File: config.mk
export PLATFORM = ihp-sg13g2
export DESIGN_NAME = eb_skp_scheduler
export DESIGN_NICKNAME = d
export VERILOG_FILES = /design/src/rtl/eb_pkg.sv /design/src/rtl/grayToBin.sv /design/src/rtl/eb_skp_scheduler.sv
export SDC_FILE = /design/constraint.sdc
export NUM_CORES = 1
export LEC_CHECK = 0
export BUFFER_PORTS_ARGS = -buffer_cell sg13g2_buf_4
export CORE_ASPECT_RATIO = 1.4
export CORE_MARGIN = 22
export CORE_UTILIZATION = 30
export CTS_BUF_LIST = sg13g2_buf_4 sg13g2_buf_8 sg13g2_buf_16
export DETAILED_ROUTE_END_ITERATION = 7
export MAX_ROUTING_LAYER = Metal4
export PLACE_DENSITY_LB_ADDON = 0.15
export SLEW_MARGIN = 30
export SYNTH_ARGS = -nofsm -noshare
export SYNTH_HDL_FRONTEND = slang
export SYNTH_SLANG_ARGS = --single-unit
File: constraint.sdc
create_clock -name read_clk -period 1.64 [get_ports read_clk]
set_input_delay 0.164 -clock read_clk [delete_from_list [all_inputs] [get_ports read_clk]]
set_output_delay 0.164 -clock read_clk [all_outputs]
set_load 0.01 [all_outputs]
File: src/rtl/eb_pkg.sv
// Shared definitions for the elastic-buffer SKP scheduler: state encoding and default tuning.
package eb_pkg;

  typedef enum logic [1:0] {
    IDLE     = 2'd0,
    ADD_WAIT = 2'd1,
    COOL     = 2'd2,
    DEL_HOLD = 2'd3
  } sched_state_t;

  localparam int unsigned BUFFER_DEPTH_DEF = 16;
  localparam int unsigned LOW_WM_DEF       = 4;
  localparam int unsigned HIGH_WM_DEF      = 12;
  localparam int unsigned COOLDOWN_DEF     = 4;
  localparam int unsigned ADD_TIMEOUT_DEF  = 64;
  localparam int unsigned SKP_CNT_W        = 8;

endpackage

File: src/rtl/grayToBin.sv
// Combinational Gray-code to binary converter.
module grayToBin #(
  parameter int unsigned W = 5
) (
  input  logic [W-1:0] gray,
  output logic [W-1:0] bin_c
);

  // Each binary bit is the XOR of all Gray bits at or above it.
  always_comb begin
    bin_c = '0;
    for (int i = 0; i < int'(W); i++) begin
      bin_c[i] = ^(gray >> i);
    end
  end

endmodule

File: src/rtl/eb_skp_scheduler.sv
// Elastic-buffer SKP scheduler: tracks fill level in the read domain and
// requests SKP insertion/deletion to keep occupancy between watermarks.
// COOLDOWN and ADD_TIMEOUT must be at least 1.
module eb_skp_scheduler
  import eb_pkg::*;
#(
  parameter int unsigned BUFFER_DEPTH = BUFFER_DEPTH_DEF,
  parameter int unsigned LOW_WM       = LOW_WM_DEF,
  parameter int unsigned HIGH_WM      = HIGH_WM_DEF,
  parameter int unsigned COOLDOWN     = COOLDOWN_DEF,
  parameter int unsigned ADD_TIMEOUT  = ADD_TIMEOUT_DEF
) (
  input  logic                          read_clk,
  input  logic                          rst_n,
  input  logic                          enable,
  input  logic                          clr_err,
  input  logic [$clog2(BUFFER_DEPTH):0] gray_write_pointer,
  input  logic [$clog2(BUFFER_DEPTH):0] gray_read_pointer,
  input  logic                          skp_added,
  output logic                          add_req,
  output logic                          del_req,
  output logic [$clog2(BUFFER_DEPTH):0] occupancy,
  output logic                          add_timeout_err,
  output logic                          starve_err,
  output logic                          overflow_err,
  output logic [SKP_CNT_W-1:0]          skp_add_count
);

  localparam int unsigned PW     = $clog2(BUFFER_DEPTH) + 1;
  localparam int unsigned TMAX   = (ADD_TIMEOUT > COOLDOWN) ? ADD_TIMEOUT : COOLDOWN;
  localparam int unsigned TW     = $clog2(TMAX + 1);
  localparam logic [SKP_CNT_W-1:0] CNT_MAX = '1;

  logic [PW-1:0] wsync1, wsync2;
  logic [PW-1:0] wbin_c, rbin_c;
  sched_state_t  state_q, state_nxt;
  logic [TW-1:0] tmr_q;
  logic          add_done, add_tout;
  logic          starve_set, ovf_set;

  grayToBin #(.W(PW)) u_wg2b (.gray(wsync2),            .bin_c(wbin_c));
  grayToBin #(.W(PW)) u_rg2b (.gray(gray_read_pointer), .bin_c(rbin_c));

  // Two-flop write-pointer synchronizer and registered fill level (modulo subtraction covers wrap).
  always_ff @(posedge read_clk or negedge rst_n) begin
    if (!rst_n) begin
      wsync1    <= '0;
      wsync2    <= '0;
      occupancy <= '0;
    end else begin
      wsync1    <= gray_write_pointer;
      wsync2    <= wsync1;
      occupancy <= wbin_c - rbin_c;
    end
  end

  // Next-state logic; enable low overrides everything and parks the FSM in IDLE.
  always_comb begin
    state_nxt = state_q;
    add_done  = 1'b0;
    add_tout  = 1'b0;
    if (!enable) begin
      state_nxt = IDLE;
    end else begin
      case (state_q)
        IDLE: begin
          if (occupancy < PW'(LOW_WM))       state_nxt = ADD_WAIT;
          else if (occupancy > PW'(HIGH_WM)) state_nxt = DEL_HOLD;
        end
        ADD_WAIT: begin
          if (skp_added) begin
            add_done  = 1'b1;
            state_nxt = COOL;
          end else if (tmr_q == TW'(ADD_TIMEOUT - 1)) begin
            add_tout  = 1'b1;
            state_nxt = COOL;
          end
        end
        COOL: begin
          if (tmr_q == TW'(COOLDOWN - 1)) state_nxt = IDLE;
        end
        DEL_HOLD: begin
          if (occupancy <= PW'(BUFFER_DEPTH / 2)) state_nxt = IDLE;
        end
        default: state_nxt = IDLE;
      endcase
    end
  end

  assign starve_set = enable && (occupancy == '0);
  assign ovf_set    = occupancy > PW'(BUFFER_DEPTH);

  // State register, per-state dwell timer and registered requests.
  always_ff @(posedge read_clk or negedge rst_n) begin
    if (!rst_n) begin
      state_q <= IDLE;
      tmr_q   <= '0;
      add_req <= 1'b0;
      del_req <= 1'b0;
    end else begin
      state_q <= state_nxt;
      tmr_q   <= (state_nxt != state_q) ? '0 : tmr_q + TW'(1);
      add_req <= (state_nxt == ADD_WAIT);
      del_req <= (state_nxt == DEL_HOLD);
    end
  end

  // Saturating add counter and sticky error flags; a set beats a same-cycle clear.
  always_ff @(posedge read_clk or negedge rst_n) begin
    if (!rst_n) begin
      skp_add_count   <= '0;
      add_timeout_err <= 1'b0;
      starve_err      <= 1'b0;
      overflow_err    <= 1'b0;
    end else begin
      if (add_done && (skp_add_count != CNT_MAX)) skp_add_count <= skp_add_count + SKP_CNT_W'(1);
      add_timeout_err <= add_tout   | (add_timeout_err & ~clr_err);
      starve_err      <= starve_set | (starve_err      & ~clr_err);
      overflow_err    <= ovf_set    | (overflow_err    & ~clr_err);
    end
  end

endmodule
Word level (Yosys, flattened, before mapping)
Cells that the tools add are included.
{"block": "totals", "register_bits": 37, "input_bits": 15, "out_inout_bits": 18}
{"block": "classes", "n_addsub": 3, "n_lt_le_gt_ge": 4, "eq_ne": 9, "n_mux": 16, "bitwise": 7, "reduce_logical": 14}
{"operator": "$reduce_xor 5->1", "n": 10}
{"operator": "$mux 2", "n": 7}
{"operator": "$add 8x1->8 const B", "n": 1}
{"operator": "$ne 8x8->1 const B", "n": 1}
{"operator": "$pmux 2 s4", "n": 1}
{"operator": "$add 7x1->7 const B", "n": 1}
{"operator": "$eq 7x2->1 const B", "n": 1}
{"operator": "$eq 7x6->1 const B", "n": 1}
{"operator": "$mux 1", "n": 7}
{"operator": "$mux 7", "n": 1}
{"operator": "$eq 2x2->1 const B", "n": 3}
{"operator": "$gt 5x4->1 const B", "n": 1}
{"operator": "$gt 5x5->1 const B", "n": 1}
{"operator": "$le 5x4->1 const B", "n": 1}
{"operator": "$logic_not 5->1", "n": 1}
{"operator": "$lt 5x3->1 const B", "n": 1}
{"operator": "$sub 5x5->5", "n": 1}
{"operator": "$eq 2x1->1 const B", "n": 2}
{"operator": "$and 1x1->1", "n": 3}
{"operator": "$or 1x1->1", "n": 3}
{"operator": "$logic_and 1x1->1", "n": 2}
{"operator": "$logic_not 2->1", "n": 1}
{"operator": "$ne 2x2->1", "n": 1}
{"operator": "$not 1->1", "n": 1}

Logic depth before layout (Yosys ltp)
Gate-level depths: netlist (run 1).
{"block": "depth", "word_depth": 7, "depth_mapped": 9, "mapped_depth_nobuf": 7}

Modules after synthesis
A second synthesis (run 1) with hierarchy kept.
{"block": "unflattened", "cells_unflattened": 166, "hier_area_um2": 3129.8}
{"mod": "eb_skp_scheduler", "n_inst": 1, "cells_each": 152, "area_per_inst_um2": 2959.2}
{"mod": "grayToBin", "n_inst": 2, "cells_each": 7, "area_per_inst_um2": 85.3}

Worst setup path after synthesis (run 1)
Ideal clock, no wire load.
{"block": "synth_path", "path_kind": "reg-to-reg", "start": "reg wsync2[4]", "end": "reg occupancy[4]", "setup_ps": 120, "t_arrival_ps": 1349, "required_ps": 1520, "path_slack_ps": 171, "path_stages_with_launch": 9, "synth_period_minus_slack_ps": 1469, "path_cell_list": "dfrbpq_1 -> xor2_1 -> xnor2_1 -> or3_1 -> buf_8 -> nand4_1 -> nand3_1 -> or4_1 -> nand4_1"}
{"block": "synth_via", "elab_chain_cells": 2}
{"element": "start: declaration", "line_no": "eb_skp_scheduler.sv:34", "rtl": "logic [PW-1:0] wsync1, wsync2;"}
{"element": "start signal: assignment", "line_no": "eb_skp_scheduler.sv:52", "rtl": "wsync2 <= wsync1;"}
{"element": "$reduce_xor 5->1", "line_no": "grayToBin.sv:13", "rtl": "bin_c[i] = ^(gray >> i);"}
{"element": "$sub 5x5->5 *", "line_no": "eb_skp_scheduler.sv:53", "rtl": "occupancy <= wbin_c - rbin_c;"}
{"element": "end signal: assignment", "line_no": "eb_skp_scheduler.sv:53"}
{"element": "end: declaration", "line_no": "eb_skp_scheduler.sv:22", "rtl": "output logic [$clog2(BUFFER_DEPTH):0] occupancy,"}
Mark *: on every way between the ends. The rest lies on a longest branch, timed or not.
A chain may end at the register's enable or synchronous reset.

Final worst setup path (run 1)
Same ends and word-level chain as after synthesis.

==> impl_metrics.toml, run 1 <==
[timing]
min_period_ps = 1440
finalSetupViolations = 0
relSlewSlack_pct = 89.5
fin_skew_ps = 5.83
fmax_mhz = 696
hold_ws_ps = 103
tightest_slew_ps = 264
period_share_pct = 87.7
slew_viol_final = 0
drv_fanout = 0
finalHoldViolations = 0
timing.setup.tns_ps = 0
rsz0062_at_grt = "no"

[final_layout]
seq_area_um2 = 1810
multi_input_area_um2 = 1620
drive_gt1_share_pct = 16.0
antenna_cells = 0
fill_cells = 739
fin_area_um2 = 4300
finalNetCount = 282
area_delta_synth_final_pct = 21.4
instances_no_fill = 268

[synthesis]
synth.ff_latch_count = 37
yosysSeqAreaShare_pct = 51.2
synth_top_area_share_pct = 51.2
synth_cells = 208
synth_nets = 223
synthDistinctLibCells = 28
synthTopCellsByArea = "dfrbpq_1, xnor2_1, nor3_1, o21ai_1, xor2_1"
synth_top_cell_by_area = "dfrbpq_1"
syn_avg_cell_area_um2 = 17.0
syn_area_um2 = 3540
yosys_warnings = 1

[clocking]
clk_latency_ps = 230
numCtsBuffers = 9
cts.clk_slew.worst_paths_ps = 40
cts_num_sinks = 37
clockBufferDepth = 2
root_buffer = "buf_4"
cts_tree = "done"
cts_resized = 0
cts.htree.levels = 3

[drt]
wl_metal4_um = 5
postRouteAntennaNets = 0
metal3_length_um = 2420
initialDrtViolationCount = 63
wl_per_cell_um = 22.4
via_count = 1531
viasPerCell = 5.71
drc_errors = 0
drt-pass1-iter-count = 3
drt-metal2-wl_um = 3590
routed_wl_um = 6010

[floorplan]
die_area_um2 = 23400
start_util_pct = 31.0
pin_count = 33
die_height_um = 173
coreArea_um2 = 11400
rows = 33
n_tap_cell = 0
die_w_um = 136

[global_route]
antenna_found_initial = 0
grt.total_usage_pct = 5.37
grt_start_max_net_pins = 9
grt_pass1_vias = 1557
grt-ovfl-total = 0
grt_first_pass_wirelength_um = 9570

[worst_setup_path]
path_max_fanout = 6
critical_path_class = "reg2reg"
worstSetupStartpointType = "flop"
worstPathRequired_ps = 1750
crit_arrival_ps = 1540
worstSetupEndpointType = "flop"

[pwr]
p_leak_nw = 467
irDropWorstVdd_mv = 3.52
powerDensity_nw_per_um2 = 598

[hold_path]
hold_class = "in2reg"

[placed_design]
io_buffers = 32
placed_area_um2 = 4070
dpl.hpwl_um = 4720
place.gp.congestion = 0.602
dp_cells = 251

[flow_run]
cap_violations = 0

[status]
status = "complete, no violations"
==> layout make-up <==
class | instances | area share, %
Clock buffer | 9 | 3.04
Clock inverter | 3 | 0.380
Inverter | 11 | 1.39
Multi-Input combinational cell | 155 | 37.6
Sequential cell | 37 | 42.2
Timing Repair Buffer | 53 | 15.4
==> sequential cells by signal, summed over array words and instances (netlist names), 2 cells and up <==
register,cells
wsync2,5
tmr_q,7
state_q,2
occupancy,5
wsync1,5
skp_add_count,8
==> power by group <==
group          internal (W)  switching, W
sequential          0.00144     0.0000903
combinational      0.000312      0.000315
clock              0.000206      0.000206
==> cell usage after synthesis <==
cell type   n
dfrbpq_1   37
xnor2_1    19
nor3_1     16
o21ai_1    16
nor2_1     15
inv_1      11
nand2_1    11
nand3_1    11
nor2b_1     9
a21oi_1     8
and2_1      8
xor2_1      8
nand2b_1    6
nand4_1     5
a21o_1      4
buf_1       4
a221oi_1    3
mux2_1      3
and3_1      2
and4_1      2
nor4_1      2
or3_1       2
a22oi_1     1
and3_2      1
buf_8       1
nand3b_1    1
or2_1       1
or4_1       1
==> worst max-delay path, stage by stage (launching register included) <==
cell,delay [ps]
dfrbpq_1,250
xor2_1,170
xnor2_1,140
or3_1,240
nand4_1,80
nand3_1,170
or4_1,220
nand4_1,50
==> worst paths after layout <==
check	from	end	slack [ps]	depth (start not counted)
worst max-delay path	wsync2[4]	occupancy[4]	200	7
worst min-delay path	clr_err	add_timeout_err	100	2
worst max register to register	wsync2[4]	occupancy[4]	200	7
worst min register to register	wsync1[1]	wsync2[1]	190	0
max in group asynchronous	rst_n	skp_add_count[3]	1050	3
min in group asynchronous	rst_n	wsync1[0]	160	1
==> per-stage QoR <==
step | setup slack, ps | util, % | total power [W]
4_1_cts | 211 | 36.9 | 0.00259
3_5_place_dp | 151 | 35.6 | 0.00217
3_3_place_gp | 220 | 35.6 | 0.00217
6_report | 202 | 37.6 | 0.00257
5_1_grt | 108 | 37.6 | 0.00271
2_1_floorplan | 171 | - | 0.00192
==> timing repair <==
item / CTS / global route
setup buffers: 0 / 0
hold buffers: 0 / 5
hold endpoints to repair: 0 / 5
==> cell usage in the layout (no fill, tap or decap), drive strengths merged <==
| cell type | n |
|---|---|
| a21o | 4 |
| a21oi | 8 |
| a221oi | 3 |
| a22oi | 1 |
| and2 | 8 |
| and3 | 3 |
| and4 | 2 |
| buf | 57 |
| dfrbpq | 37 |
| dlygate4sd3 | 5 |
| inv | 14 |
| mux2 | 3 |
| nand2 | 11 |
| nand2b | 6 |
| nand3 | 11 |
| nand3b | 1 |
| nand4 | 5 |
| nor2 | 15 |
| nor2b | 9 |
| nor3 | 16 |
| nor4 | 2 |
| o21ai | 16 |
| or2 | 1 |
| or3 | 2 |
| or4 | 1 |
| xnor2 | 19 |
| xor2 | 8 |
==> kinds of logic (layout without fill, tap and decap cells) <==
kind of cell,Yosys count,after routing,share of synthesized area [%]
DFF,37,37,51.2
muxes,3,3,1.54
and+or+nand+nor,93,93,23.9
xor gates and xnor gates,27,27,11.1
AOI/OAI and AO/OA,32,32,9.12
buffers and inverters,16,76,3.18
==> routing by layer <==
layer	track usage, %	part of all wire (%)	up-vias
Metal1	-	-	866
Metal5	-	0	-
Metal4	0	0.083	0
Metal2	10.6	60	663
Metal3	5.51	40	2
(Power assumes the default switching activity.)
==> run 2: changes to the inputs <==
--- a/config.mk
+++ b/config.mk
@@ -13,7 +13,9 @@
 export DETAILED_ROUTE_END_ITERATION = 7
 export MAX_ROUTING_LAYER = Metal4
 export PLACE_DENSITY_LB_ADDON = 0.15
+export RECOVER_POWER = 25
 export SLEW_MARGIN = 30
 export SYNTH_ARGS = -nofsm -noshare
 export SYNTH_HDL_FRONTEND = slang
 export SYNTH_SLANG_ARGS = --single-unit
+export TNS_END_PERCENT = 20
==> impl_metrics.toml, run 2 (same netlist as run 1, synthesis figures left out) <==
[timing]
tightest_slew_ps = 264
min_period_ps = 1440
finalSetupViolations = 0
setup_ws_ps = 202
drv_fanout = 0
period_share_pct = 87.7
relSlewSlack_pct = 89.5
fin_skew_ps = 5.82
hold_ws_ps = 103
rsz0062_at_grt = "no"
timing.setup.tns_ps = 0
finalHoldViolations = 0
slew_viol_final = 0
fmax_mhz = 695

[drt]
via_count = 1531
wl_per_cell_um = 22.4
postRouteAntennaNets = 0
drt-pass1-iter-count = 3
routed_wl_um = 6010
drc_errors = 0
viasPerCell = 5.71
initialDrtViolationCount = 64

[final_layout]
drive_gt1_share_pct = 15.3
top_regs = "skp_add_count (8), tmr_q (7)"
layout_commonest_cell = "buf_4"
layout_common_cells = "buf_4, dfrbpq_1, xnor2_1"
regMostFlops = "skp_add_count"
antenna_cells = 0
area_delta_synth_final_pct = 21.2
largest_reg_flops = 8
finalNetCount = 282

[pwr]
irDropWorstVdd_mv = 3.52
p_int_w = 0.00196
p_sw_w = 0.000611
p_comb_share_pct = 24.4
p_leak_nw = 467
powerDensity_nw_per_um2 = 599
seqPwrFrac_pct = 59.6
switching_share_pct = 23.8
power.clock.fraction_pct = 16.0

[global_route]
grt_start_max_net_pins = 9
grt.total_usage_pct = 5.37
grt-ovfl-total = 0
grt_first_pass_wirelength_um = 9570
antenna_found_initial = 0
grt_pass1_vias = 1557

[worst_setup_path]
cp_cell_sequence = "xor2_1 > xnor2_1 > or3_1 > nand4_1 > nand3_1 > or4_1 > nand4_1"
critical_path_class = "reg2reg"
worstSetupStartpointType = "flop"
critPathTopFamily = "simple AND/OR/NAND/NOR gates"
path_max_fanout = 6
critical_path_buf_inv_count = 0
cp_slowest_cell = "dfrbpq_1"
cp_slowest_stage_delay_ps = 250
worstPathRequired_ps = 1750
crit_arrival_ps = 1540
worstSetupEndpointType = "flop"
crit_top_cell = "nand4_1"

[clocking]
cts.clk_slew.worst_paths_ps = 40
root_buffer = "buf_4"
clk_latency_ps = 230
cts_resized = 0
cts_tree = "done"
cts-hold-fix-buffers = 0
numCtsBuffers = 9
clockBufferDepth = 2
cts.htree.levels = 3
cts_num_sinks = 37
cts_setup_buffers = 0

[flow_run]
cap_violations = 0

[placed_design]
dp_slack_ps = 151
dpl.hpwl_um = 4720
place.gp.congestion = 0.602
io_buffers = 32

[floorplan]
n_tap_cell = 0
pin_count = 33
die_area_um2 = 23400
start_util_pct = 31.0
die_w_um = 136
rows = 33
coreArea_um2 = 11400
die_height_um = 173

[status]
status = "complete, no violations"

[hold_path]
hold_class = "in2reg"
==> run 2: final timing paths <==
path                            from          endpoint  slack (ps)  cells after the start
min in group asynchronous      rst_n         wsync1[0]         300                      1
setup reg to reg           wsync2[4]      occupancy[4]         200                      7
max in group asynchronous      rst_n  skp_add_count[3]         850                      3
setup / recovery           wsync2[4]      occupancy[4]         200                      7
hold / removal               clr_err   add_timeout_err         100                      2
hold reg to reg            wsync1[1]         wsync2[1]         190                      0
==> run 2: power by group through the flow <==
stage / sequential [W] / clock (W) / combinational, W
3_5_place_dp: 0.00155 / 0 / 0.000624
6_report: 0.00153 / 0.000412 / 0.000626
5_1_grt: 0.00155 / 0.000469 / 0.000691
3_3_place_gp: 0.00154 / 0 / 0.000629
4_1_cts: 0.00153 / 0.000432 / 0.000626
2_1_floorplan: 0.00154 / 0 / 0.000373
==> run 2: through the flow <==
| step | power, W | util, % | area (um^2) | std cells |
|---|---|---|---|---|
| final | 0.00257 | 37.5 | 4290 | 268 |
| after global routing | 0.00271 | 37.5 | 4290 | 268 |
| after CTS | 0.00259 | 36.9 | 4220 | 263 |
| after detailed placement | 0.00217 | 35.6 | 4070 | 251 |
| after global placement | 0.00217 | 35.6 | 4070 | 251 |
| after floorplan | 0.00192 | - | 3540 | 208 |
==> run 2: area by class of cell <==
class / count / area (um^2)
clock inverters: 3 / 16.3
flip-flops and latches: 37 / 1810
clock buffers: 9 / 131
fillers: 741 / 7150
inverters: 11 / 59.9
repair buffers: 53 / 655
multi-input cells: 155 / 1620
==> run 2: layer usage <==
metal	wire, um	vias to the layer above	track usage [%]
Metal1	-	865	-
Metal2	3590	664	10.6
Metal3	2410	2	5.51
Metal4	5	0	0
Metal5	0	-	-
==> run 2: worst register-to-register path: stages, from the launching register on <==
cell and delay, ps:
dfrbpq_1 250, xor2_1 170, xnor2_1 140, or3_1 240, nand4_1 80, nand3_1 170
or4_1 220, nand4_1 50
